## config.mk

```make
export PLATFORM = ihp-sg13g2
export DESIGN_NAME = fractal_scan
export DESIGN_NICKNAME = d
export VERILOG_FILES = /design/src/rtl/fractal_scan.sv
export SDC_FILE = /design/constraint.sdc
export NUM_CORES = 1
export LEC_CHECK = 0
export BUFFER_PORTS_ARGS = -buffer_cell sg13g2_buf_2
export CORE_ASPECT_RATIO = 0.7
export CORE_MARGIN = 22
export CORE_UTILIZATION = 50
export DETAILED_ROUTE_END_ITERATION = 7
export PLACE_DENSITY = 0.86
export SLEW_MARGIN = 20
export SYNTH_ARGS = -nofsm -noshare
export SYNTH_HDL_FRONTEND = slang
export SYNTH_SLANG_ARGS = --single-unit
export TNS_END_PERCENT = 100
```

## constraint.sdc

```tcl
create_clock -name clk -period 1.3 [get_ports clk]
set_input_delay 0 -clock clk [delete_from_list [all_inputs] [get_ports clk]]
set_output_delay 0 -clock clk [all_outputs]
set_load 0.1 [all_outputs]
```

## src/rtl/fractal_scan.sv

```systemverilog
// rtl/fractal_scan.sv - Raster-scan sequencer feeding a Mandelbrot/Julia iteration ALU
//
// Walks a WIDTH x HEIGHT pixel grid starting at (cr_offset, ci_offset).
// Each pixel coordinate advances by step+1 per pixel (x) and per row (y).
// For each pixel the block repeatedly issues one-cycle alu_start requests,
// feeding the returned z back, until the ALU reports escape/overflow or the
// iteration count reaches max_ctr. It then presents the shifted count as a
// pixel on a valid/ready handshake.
//
// Optional feature macro: FRACTAL_SCAN_JULIA_EN
//   defined   : julia=1 selects Julia mode (c = jr/ji, z0 = pixel coordinate)
//   undefined : julia/jr/ji are present but ignored; always Mandelbrot
//
// Ports:
//   clk, reset                  clock, synchronous active-high reset
//   run, running, frame_done    frame start request and frame status
//   julia, jr, ji               mode select and Julia constant
//   max_ctr, ctr_shift          iteration limit, count-to-pixel right shift
//   step, cr_offset, ci_offset  coordinate increment-minus-one, frame origin
//   alu_start, alu_finished     iteration request / result valid
//   alu_cr/ci/zr/zi             ALU operands
//   alu_out_zr/zi, alu_size,
//   alu_overflow                ALU results
//   pix_valid, pix_ready,
//   pix_value, pix_x, pix_y     pixel output stream

module fractal_scan #(
    parameter int BITWIDTH  = 10,
    parameter int CTRWIDTH  = 7,
    parameter int WIDTH     = 320,
    parameter int HEIGHT    = 240,
    parameter int STEPWIDTH = 7,
    parameter int OUTWIDTH  = 4,
    localparam int SHW      = (CTRWIDTH > 1) ? $clog2(CTRWIDTH) : 1,
    localparam int XW       = (WIDTH > 1)    ? $clog2(WIDTH)    : 1,
    localparam int YW       = (HEIGHT > 1)   ? $clog2(HEIGHT)   : 1
) (
    input  logic                clk,
    input  logic                reset,
    input  logic                run,
    output logic                running,
    output logic                frame_done,
    input  logic                julia,
    input  logic [BITWIDTH-1:0] jr,
    input  logic [BITWIDTH-1:0] ji,
    input  logic [CTRWIDTH-1:0] max_ctr,
    input  logic [SHW-1:0]      ctr_shift,
    input  logic [STEPWIDTH-1:0] step,
    input  logic [BITWIDTH-1:0] cr_offset,
    input  logic [BITWIDTH-1:0] ci_offset,
    output logic                alu_start,
    input  logic                alu_finished,
    output logic [BITWIDTH-1:0] alu_cr,
    output logic [BITWIDTH-1:0] alu_ci,
    output logic [BITWIDTH-1:0] alu_zr,
    output logic [BITWIDTH-1:0] alu_zi,
    input  logic [BITWIDTH-1:0] alu_out_zr,
    input  logic [BITWIDTH-1:0] alu_out_zi,
    input  logic                alu_size,
    input  logic                alu_overflow,
    output logic                pix_valid,
    input  logic                pix_ready,
    output logic [OUTWIDTH-1:0] pix_value,
    output logic [XW-1:0]       pix_x,
    output logic [YW-1:0]       pix_y
);

    typedef enum logic [1:0] {
        IDLE  = 2'd0,
        ISSUE = 2'd1,
        WAIT  = 2'd2,
        EMIT  = 2'd3
    } state_t;

    state_t state_q, state_d;

    logic [BITWIDTH-1:0] pc_q, pc_d;
    logic [BITWIDTH-1:0] pi_q, pi_d;
    logic [BITWIDTH-1:0] zr_q, zr_d;
    logic [BITWIDTH-1:0] zi_q, zi_d;
    logic [XW-1:0]       x_q, x_d;
    logic [YW-1:0]       y_q, y_d;
    logic [CTRWIDTH-1:0] ctr_q, ctr_d;

    logic                running_d, frame_done_d, alu_start_d, pix_valid_d;
    logic [BITWIDTH-1:0] alu_cr_d, alu_ci_d, alu_zr_d, alu_zi_d;
    logic [OUTWIDTH-1:0] pix_value_d;
    logic [XW-1:0]       pix_x_d;
    logic [YW-1:0]       pix_y_d;

    logic julia_mode;
`ifdef FRACTAL_SCAN_JULIA_EN
    assign julia_mode = julia;
`else
    assign julia_mode = 1'b0;
    wire unused_julia = &{1'b0, julia, jr, ji};
`endif

    // Coordinate increment is step+1 with step zero-extended; all coordinate
    // arithmetic wraps modulo 2^BITWIDTH.
    logic [BITWIDTH-1:0] step_inc;
    assign step_inc = BITWIDTH'(step) + BITWIDTH'(1);

    logic last_x, last_y;
    assign last_x = (x_q == XW'(WIDTH - 1));
    assign last_y = (y_q == YW'(HEIGHT - 1));

    // Raster position and coordinate of the pixel after the current one.
    logic [BITWIDTH-1:0] nx_pc, nx_pi;
    logic [XW-1:0]       nx_x;
    logic [YW-1:0]       nx_y;
    assign nx_pc = last_x ? cr_offset : pc_q + step_inc;
    assign nx_pi = last_x ? pi_q + step_inc : pi_q;
    assign nx_x  = last_x ? '0 : x_q + XW'(1);
    assign nx_y  = last_x ? y_q + YW'(1) : y_q;

    logic [CTRWIDTH-1:0] ctr_shifted;
    assign ctr_shifted = ctr_q >> ctr_shift;
    wire unused_bits = &{1'b0, ctr_shifted};

    logic escape;
    assign escape = alu_size || alu_overflow || (ctr_q == max_ctr);

    always_comb begin
        state_d      = state_q;
        pc_d         = pc_q;
        pi_d         = pi_q;
        zr_d         = zr_q;
        zi_d         = zi_q;
        x_d          = x_q;
        y_d          = y_q;
        ctr_d        = ctr_q;
        running_d    = running;
        frame_done_d = frame_done;
        alu_start_d  = 1'b0;
        alu_cr_d     = alu_cr;
        alu_ci_d     = alu_ci;
        alu_zr_d     = alu_zr;
        alu_zi_d     = alu_zi;
        pix_valid_d  = pix_valid;
        pix_value_d  = pix_value;
        pix_x_d      = pix_x;
        pix_y_d      = pix_y;

        case (state_q)
            IDLE: begin
                if (run) begin
                    pc_d         = cr_offset;
                    pi_d         = ci_offset;
                    x_d          = '0;
                    y_d          = '0;
                    ctr_d        = '0;
                    zr_d         = julia_mode ? cr_offset : '0;
                    zi_d         = julia_mode ? ci_offset : '0;
                    frame_done_d = 1'b0;
                    running_d    = 1'b1;
                    state_d      = ISSUE;
                end
            end
            ISSUE: begin
                alu_start_d = 1'b1;
                alu_cr_d    = julia_mode ? jr : pc_q;
                alu_ci_d    = julia_mode ? ji : pi_q;
                alu_zr_d    = zr_q;
                alu_zi_d    = zi_q;
                state_d     = WAIT;
            end
            WAIT: begin
                if (alu_finished) begin
                    if (escape) begin
                        pix_valid_d = 1'b1;
                        pix_value_d = ctr_shifted[OUTWIDTH-1:0];
                        pix_x_d     = x_q;
                        pix_y_d     = y_q;
                        state_d     = EMIT;
                    end else begin
                        zr_d    = alu_out_zr;
                        zi_d    = alu_out_zi;
                        ctr_d   = ctr_q + CTRWIDTH'(1);
                        state_d = ISSUE;
                    end
                end
            end
            EMIT: begin
                if (pix_ready) begin
                    pix_valid_d = 1'b0;
                    ctr_d       = '0;
                    x_d         = nx_x;
                    y_d         = nx_y;
                    pc_d        = nx_pc;
                    pi_d        = nx_pi;
                    // Julia starts each pixel with z at that pixel's coordinate.
                    zr_d        = julia_mode ? nx_pc : '0;
                    zi_d        = julia_mode ? nx_pi : '0;
                    if (last_x && last_y) begin
                        frame_done_d = 1'b1;
                        running_d    = 1'b0;
                        state_d      = IDLE;
                    end else begin
                        state_d = ISSUE;
                    end
                end
            end
            default: state_d = IDLE;
        endcase
    end

    always_ff @(posedge clk) begin
        if (reset) begin
            state_q <= IDLE;
        end else begin
            state_q <= state_d;
        end
    end

    always_ff @(posedge clk) begin
        if (reset) begin
            pc_q       <= '0;
            pi_q       <= '0;
            zr_q       <= '0;
            zi_q       <= '0;
            x_q        <= '0;
            y_q        <= '0;
            ctr_q      <= '0;
            running    <= 1'b0;
            frame_done <= 1'b1;
            alu_start  <= 1'b0;
            alu_cr     <= '0;
            alu_ci     <= '0;
            alu_zr     <= '0;
            alu_zi     <= '0;
            pix_valid  <= 1'b0;
            pix_value  <= '0;
            pix_x      <= '0;
            pix_y      <= '0;
        end else begin
            pc_q       <= pc_d;
            pi_q       <= pi_d;
            zr_q       <= zr_d;
            zi_q       <= zi_d;
            x_q        <= x_d;
            y_q        <= y_d;
            ctr_q      <= ctr_d;
            running    <= running_d;
            frame_done <= frame_done_d;
            alu_start  <= alu_start_d;
            alu_cr     <= alu_cr_d;
            alu_ci     <= alu_ci_d;
            alu_zr     <= alu_zr_d;
            alu_zi     <= alu_zi_d;
            pix_valid  <= pix_valid_d;
            pix_value  <= pix_value_d;
            pix_x      <= pix_x_d;
            pix_y      <= pix_y_d;
        end
    end

endmodule
```

==> flow_summary.ini, run 1 <==
[run]
max_cap_violations = 0

[timing]
rsz0062_at_grt = true
min_period_over_period_pct = 115
whs_ns = 0.0505
setup_slack_ns = -0.201
fin_crit_ns = 1.50
drv_slew = 0
timing.fmax_mhz = 666
tns_ns = -3.04
drv_fanout = 1
hold_viol = 0
maxSlewHeadroom_pct = 90.4
worst_pin_slew_ns = 0.242
skew_ns = 0.00532
setup_viol = 55

[clock_network]
cts_buffers = 49
clkTransAtPathRegs_ns = 0.02
clockBufferDepth = 3
clkLatencyLatePin_ns = 0.37
cts_tree = built
htree_levels = 5
cts_root_buf = buf_8
cts.sinks = 131

[synth]
synth_compound_area_share_pct = 14.6
synth.area.mux_share_pct = 1.76
syn-cell-area_sq_um = 12500
synth_top_area_cell = dfrbpq_1
synth_comb_area_leader = simple AND/OR/NAND/NOR gates
syn_inst = 785
synth-simple-area-share_pct = 21.0
synth_xor_area_share_pct = 5.36
synth_area_leaders = dfrbpq_1 51%, nand2_1 9.0%, a21oi_1 7.1%
synth-seq-cells = 131
yosysWarnings = 1
synth_top_area_share_pct = 51.5
synth_ff_type = dfrbpq_1
synth_cell_types = 35
ys_seq_area_share_pct = 51.5
avgSynthCellArea_sq_um = 15.9

[drt]
drtIter0Drc = 565
vias = 7368
first_pass_iters = 5
drtAntennaViolNets = 0
route.detailed.drc = 0
vias_per_cell = 5.83
wl_per_cell_um = 27.7
wl_mm = 35.0

[placed_design]
placed_cells = 1130
io_buffers = 128
routabilityCongestion = 0.531
post-place-ws_ns = -0.135
dpl.hpwl_mm = 22.6
dpl_cell_area_sq_um = 15200

[die]
initial_core_util_pct = 51.4
io_pins = 150
die_y_um = 176
rows = 34
nWellTaps = 0
dieArea_sq_um = 41000
die_x_um = 233
core-area_sq_um = 24200

[setup_path]
crit_type = reg -> reg
crit_chain = buf_1, a21oi_2, buf_1, a21oi_1, a22oi_1, nor4_2, nor3_2, mux2_1, o21ai_1, and2_1
max_stage_delay_ns = 0.22
required_ns = 1.55
critPathMaxFanout = 4
cp_top_family = compound AO/OA/AOI/OAI gates
worstSetupEndpointType = flop
crit_arrival_ns = 1.75
critPathLaunchType = flop
critPathBufInv = 2
critical_path.most_common_cell = buf_1
crit_path_top_delay_cell = mux2_1

[global_route]
grt_max_degree = 17
grt_use_total_pct = 10.4
antenna_found_initial = 0
grt_pass1_wl_mm = 49.8
grt_pass1_vias = 7222
grt-ovfl-total = 0

[layout]
fin_util_pct = 76.7
fin_cells = 1263
final_cell_mix = 158 x buf_2, 131 x tiehi, 130 x nand2_1, 127 x buf_1, 121 x dfrbpq_1
fin_nets = 1345
num_antenna_cells = 0
drive_gt1_share_pct = 26.9
stdcell_area_sq_um = 18600
final_common_cell = buf_2
area_growth_pct = 49.2

[power]
powerDensity_nw_per_um2 = 660
p_leak_nw = 515
ir_drop_mv = 18.9
finalPower_mw = 12.3

[worst_hold_path]
hold_class = in -> reg

[outcome]
violations = max-fanout violations, negative setup slack
outcome = finished with violations
## layer usage
| layer | vias up | GRT usage (%) | routed length, um |
|---|---|---|---|
| Metal1 | 3578 | - | - |
| Metal2 | 3325 | 26.8 | 17900 |
| Metal3 | 437 | 15.5 | 13800 |
| Metal4 | 28 | 0.888 | 3080 |
| Metal5 | - | 0.0168 | 201 |
## cells by family (layout without fill, tap and decap cells)
kind of cell / count (synthesis) / count (layout)
muxes: 11 / 11
and+or+nand+nor: 327 / 327
DFF: 131 / 131
xor gates and xnor gates: 46 / 46
buffers and inverters: 85 / 433
other: 1 / 131
AOI/OAI and AO/OA: 184 / 184
## layout make-up
class | instances | area (sq um)
tie | 131 | 951
inverter | 17 | 98.0
clock buffer | 51 | 1520
fill | 955 | 5640
sequential | 131 | 6440
timing repair buffer | 362 | 3840
clock inverter | 3 | 16.3
multi-input combinational | 568 | 5740
## power breakdown
group	switching [mW]	total [mW]	internal, mW
registers	0.0625	5.67	5.61
logic	0.806	1.40	0.594
clock network	1.54	5.21	3.67
## registers in the layout, indices dropped and copies added (netlist names), 10 cells and up
signal / flops
alu_ci: 10
alu_cr: 10
alu_zi: 10
alu_zr: 10
pc_q: 10
pi_q: 10
zi_q: 10
zr_q: 10
## timing repair
| item | in CTS | in global routing |
|---|---|---|
| hold buffers | 50 | 0 |
| gates resized for setup | 58 | 95 |
| setup endpoints to repair | 64 | 85 |
| pin swaps | 31 | 60 |
| cloned | 0 | 0 |
| setup buffers | 23 | 18 |
| endpoints found under the hold margin | 52 | 0 |
## synthesized netlist by cell type (2+ instances only)
| cell type | n |
|---|---|
| nand2_1 | 155 |
| dfrbpq_1 | 131 |
| a21oi_1 | 97 |
| nor2_1 | 77 |
| buf_1 | 46 |
| a22oi_1 | 35 |
| o21ai_1 | 34 |
| xnor2_1 | 33 |
| nand3_1 | 18 |
| nor3_1 | 18 |
| inv_1 | 16 |
| xor2_1 | 13 |
| a221oi_1 | 11 |
| buf_2 | 11 |
| nand2b_1 | 11 |
| and2_1 | 10 |
| mux2_1 | 10 |
| buf_4 | 8 |
| nor2b_1 | 8 |
| or2_1 | 7 |
| a21o_1 | 6 |
| nand4_1 | 6 |
| nor4_1 | 4 |
| buf_8 | 3 |
| nand2_2 | 3 |
| nand3b_1 | 3 |
| and3_1 | 2 |
| or3_1 | 2 |
## worst paths after layout
check / start / cells after the start / slack (ns) / endpoint
max: pc_q[2] / 10 / -0.20 / pc_q[7]
min: reset / 4 / 0.05 / pc_q[7]
max reg2reg: pc_q[2] / 10 / -0.20 / pc_q[7]
min reg2reg: alu_ci[8] / 2 / 0.29 / alu_ci[8]
## tightest hold or removal path, stage by stage
cell	delay, ns
buf_2	0.08
inv_1	0.05
buf_1	0.15
and2_1	0.10
Power figures use the tool's default switching activity.
==> run 2: changes to the inputs <==
- PLACE_DENSITY: 0.86 -> not set
- PLACE_DENSITY_LB_ADDON: not set -> 0.12
==> run 2 against run 1 <==
The run still ends with max-fanout violations, negative setup slack unresolved. Clock power about the same. First-iteration DRC count shrank 39%. Via count shrank 9.6%. Largest power group unchanged.
==> flow_summary.ini, run 2 (synthesis gave the netlist of run 1 again) <==
[setup_path]
required_ns = 1.53
critPathMaxFanout = 8
path_depth = 10
critPathBufInv = 3
reg2reg_depth = 10
cp_top_family = compound AO/OA/AOI/OAI gates
critPathLaunchType = flop
crit_start = ctr_q[0]
worstSetupEndpointType = flop
worst_r2r_startpoint = ctr_q[0]
max_stage_delay_ns = 0.19
crit_type = reg -> reg
critical_path.most_common_cell = o21ai_1
crit_arrival_ns = 1.65
crit_path_top_delay_cell = dfrbpq_2
crit_chain = xnor2_1, nand4_1, o21ai_1, buf_2, o21ai_1, a21oi_2, buf_8, buf_1, o21ai_1, o21ai_1

[placed_design]
placed_cells = 1127
io_buffers = 128
routabilityCongestion = 0.542
dpl.hpwl_mm = 21.4

[clock_network]
cts_buffers = 49
cts.sinks = 131
cts_root_buf = buf_8
clkTransAtPathRegs_ns = 0.03
clockBufferDepth = 3
clkLatencyLatePin_ns = 0.37
htree_levels = 5
cts_tree = built

[timing]
drv_fanout = 1
timing.fmax_mhz = 705
skew_ns = 0.00865
maxSlewHeadroom_pct = 90.5
fin_crit_ns = 1.42
drv_slew = 0
min_period_over_period_pct = 109
worst_pin_slew_ns = 0.239
tns_ns = -4.04
rsz0062_at_grt = true
whs_ns = 0.0262
setup_viol = 57
hold_viol = 0
setup_slack_ns = -0.118

[layout]
drive_gt1_share_pct = 26.3
fin_cells = 1258
area_growth_pct = 48.1
final_cell_mix = 164 x buf_2, 131 x tiehi, 130 x nand2_1, 121 x dfrbpq_1, 121 x buf_1
final_common_cell = buf_2
fillers = 1061
fin_nets = 1340
num_antenna_cells = 0

[outcome]
violations = max-fanout violations, negative setup slack
outcome = finished with violations

[drt]
wl_mm = 29.4
drtAntennaViolNets = 0
drtIter0Drc = 346
vias_per_cell = 5.29
first_pass_iters = 4
vias = 6657
wl_per_cell_um = 23.4
route.detailed.drc = 0

[power]
p_leak_nw = 501
finalPower_mw = 12.2
powerDensity_nw_per_um2 = 660
ir_drop_mv = 56.0

[die]
die_x_um = 233
initial_core_util_pct = 51.4
nWellTaps = 0
rows = 34
dieArea_sq_um = 41000
io_pins = 150
die_y_um = 176
core-area_sq_um = 24200

[global_route]
grt_use_total_pct = 9.40
grt_pass1_vias = 6849
grt_pass1_wl_mm = 45.0
grt-ovfl-total = 0
antenna_found_initial = 0
grt_max_degree = 17

[worst_hold_path]
hold_class = in -> reg
hold_path_depth = 5
min-delay-start = step[0]

[run]
max_cap_violations = 0
-- run 2: path summary, 6_finish.rpt --
path / end / slack (ns)
max: ctr_q[6] / -0.12
min: pi_q[0] / 0.03
max reg2reg: ctr_q[6] / -0.12
min reg2reg: alu_zi[2] / 0.29
-- run 2: layout make-up --
class / instances / area, sq um / share of cell area (%)
Clock buffer: 51 / 1520 / 8.22
Clock inverter: 3 / 16.3 / 0.0884
Inverter: 17 / 96.2 / 0.521
Multi-Input combinational cell: 568 / 5670 / 30.7
Sequential cell: 131 / 6440 / 34.9
Tie cell: 131 / 951 / 5.15
Timing Repair Buffer: 357 / 3780 / 20.4
-- run 2: power breakdown --
| part | switching, mW | internal (mW) |
|---|---|---|
| registers | 0.0595 | 5.61 |
| logic | 0.749 | 0.590 |
| clock network | 1.52 | 3.66 |
-- run 2: repair_timing --
action                                  in CTS  in global routing
hold buffers                                47                  0
hold endpoints to repair                    57                  0
gates resized for setup                     35                 96
endpoints found under the setup margin      54                 81
pin swaps                                   40                 56
setup buffers                               18                 19
-- run 2: tightest hold or removal path, cell delays in order --
cell and delay (ns):
buf_2 0.08, buf_1 0.08, a21oi_1 0.06, nand2b_1 0.07, a21oi_1 0.05
-- run 2: stage by stage --
stage	util (%)	worst slack (ns)	cell area (sq um)
2_1_floorplan	-	-0.0350	13400
3_3_place_gp	62.8	-0.0837	15200
3_5_place_dp	62.8	-0.115	15200
4_1_cts	73.6	-0.0731	17800
5_1_grt	76.2	-0.212	18500
6_report	76.2	-0.118	18500
-- run 2: layer usage --
layer / up-vias / global-route usage [%] / wire length [um]
Metal1: 3571 / - / -
Metal2: 2965 / 22.7 / 15600
Metal3: 121 / 15.6 / 13100
Metal4: 0 / 0.130 / 746
Metal5: - / 0 / 0
==> run 3: changes to the inputs <==
- BUFFER_PORTS_ARGS: -buffer_cell sg13g2_buf_2 -> -buffer_cell sg13g2_buf_4
- GPL_ROUTABILITY_DRIVEN: not set -> 0
==> run 3 against run 2 <==
The flow still finishes with violations (max-fanout violations, negative setup slack). Clock-buffer cell count did not move. Worst setup slack worse by 0.015 ns. Largest cell class unchanged. Via count grew 2.9%. Critical path depth is the same. Highest routed layer is now Metal5. Register-to-register slack got worse by 0.02 ns. First-iteration DRC count decreased by 12%. Utilization up 3.8 points. Cell count is 1.1% higher. Power increased by 0.90%. Global-route usage up 0.14 points. Critical path type unchanged.
==> flow_summary.ini, run 3 (synthesis gave the netlist of run 1 again) <==
[drt]
first_pass_iters = 6
vias = 6852
drtIter0Drc = 306
wl_mm = 30.1
route.detailed.drc = 0
drtAntennaViolNets = 0
vias_per_cell = 5.39
wl_per_cell_um = 23.7

[setup_path]
critPathMaxFanout = 5
worstSetupEndpointType = flop
crit_path_top_delay_cell = dfrbpq_2
crit_type = reg -> reg
crit_arrival_ns = 1.68
crit_chain = buf_2, a21oi_2, nand2_2, a221oi_1, buf_1, nor4_2, nor3_2, mux2_1, o21ai_1, and2_1
critPathBufInv = 2
required_ns = 1.55
max_stage_delay_ns = 0.20
critPathLaunchType = flop
cp_top_family = simple AND/OR/NAND/NOR gates

[power]
clockPowerShare_pct = 42.2
p_sw_share_pct = 19.0
p_switching_mw = 2.34
powerDensity_nw_per_um2 = 634
finalPower_mw = 12.3
seq_power_share_pct = 46.1
ir_drop_mv = 26.3
internal_power_mw = 9.96
p_leak_nw = 480
power_frac_comb_pct = 11.8

[layout]
final_cell_mix = 137 x buf_1, 133 x buf_4, 131 x tiehi, 127 x nand2_1, 120 x dfrbpq_1
area_growth_pct = 55.6
final_common_cell = buf_1
fin_nets = 1354
drive_gt1_share_pct = 25.8
num_antenna_cells = 0

[clock_network]
htree_levels = 5
cts_buffers = 49
clockBufferDepth = 3
cts_root_buf = buf_8
cts_tree = built
cts.sinks = 131
clkTransAtPathRegs_ns = 0.03
clkLatencyLatePin_ns = 0.37

[timing]
skew_ns = 0.00852
maxSlewHeadroom_pct = 89.6
setup_slack_ns = -0.134
min_period_over_period_pct = 110
rsz0062_at_grt = true
worst_pin_slew_ns = 0.260
whs_ns = 0.0477
setup_viol = 25
drv_fanout = 1
drv_slew = 0
fin_crit_ns = 1.43
timing.fmax_mhz = 697
hold_viol = 0

[placed_design]
io_buffers = 128
dpl.hpwl_mm = 21.5
post-place-ws_ns = -0.121

[global_route]
antenna_found_initial = 0
grt-ovfl-total = 0
grt_max_degree = 17
grt_pass1_wl_mm = 46.2
grt_pass1_vias = 7009
grt_use_total_pct = 9.53

[die]
die_y_um = 176
die_x_um = 233
nWellTaps = 0
initial_core_util_pct = 51.4
io_pins = 150
dieArea_sq_um = 41000
core-area_sq_um = 24200
rows = 34

[outcome]
violations = max-fanout violations, negative setup slack
outcome = finished with violations

[run]
max_cap_violations = 0

[worst_hold_path]
hold_class = in -> reg
## run 3: repair_timing
action	CTS	global route
resized for setup	26	119
setup buffers	22	22
pin swaps	25	89
setup endpoints to repair	53	82
hold buffers	49	0
endpoints found under the hold margin	56	0
## run 3: worst register-to-register path, delay by kind of cell, from the launching register on
| kind | cells | stage delay (ns) |
|---|---|---|
| AND/OR/NAND/NOR | 4 | 0.36 |
| multiplexers | 1 | 0.20 |
| buffers and inverters | 2 | 0.21 |
| flip-flops | 1 | 0.20 |
| AO/OA/AOI/OAI | 3 | 0.34 |
## run 3: final timing paths
path	start	endpoint	slack [ns]	depth (start not counted)
worst min register to register	zr_q[5]	alu_zr[5]	0.29	2
worst min-delay path	step[0]	pc_q[0]	0.05	5
worst max register to register	pc_q[2]	pc_q[7]	-0.13	10
worst max-delay path	pc_q[2]	pc_q[7]	-0.13	10
## run 3: per-stage QoR
stage          cell area, sq um  std cells  TNS [ns]  util, %
2_1_floorplan             13400        915   -0.0468        -
6_report                  19400       1272     -1.08     80.0
4_1_cts                   18600       1253    -0.493     76.6
3_3_place_gp              16000       1129     -1.96     65.9
5_1_grt                   19400       1272     -7.35     80.0
3_5_place_dp              16000       1129     -2.92     65.9
## run 3: layout make-up
cell class              instances  area, sq um
tie cells                     131          951
clock buffers                  51         1520
multi-input cells             568         5680
fillers                       958         4850
flip-flops and latches        131         6440
clock inverters                 3         16.3
repair buffers                371         4690
inverters                      17         94.3
## run 3: power groups by stage
stage | clock (mW) | combinational [mW] | sequential (mW)
after floorplan | 0 | 0.581 | 5.80
after global placement | 0 | 1.09 | 5.70
after detailed placement | 0 | 1.10 | 5.71
after CTS | 5.22 | 1.25 | 5.66
after global routing | 5.43 | 1.55 | 5.68
final | 5.19 | 1.45 | 5.67
## run 3: layer usage
metal,wire (um),GRT usage (%),vias up
Metal3,13200,15.7,164
Metal4,879,0,5
Metal5,36,0,-
Metal1,-,-,3591
Metal2,16000,23.3,3092
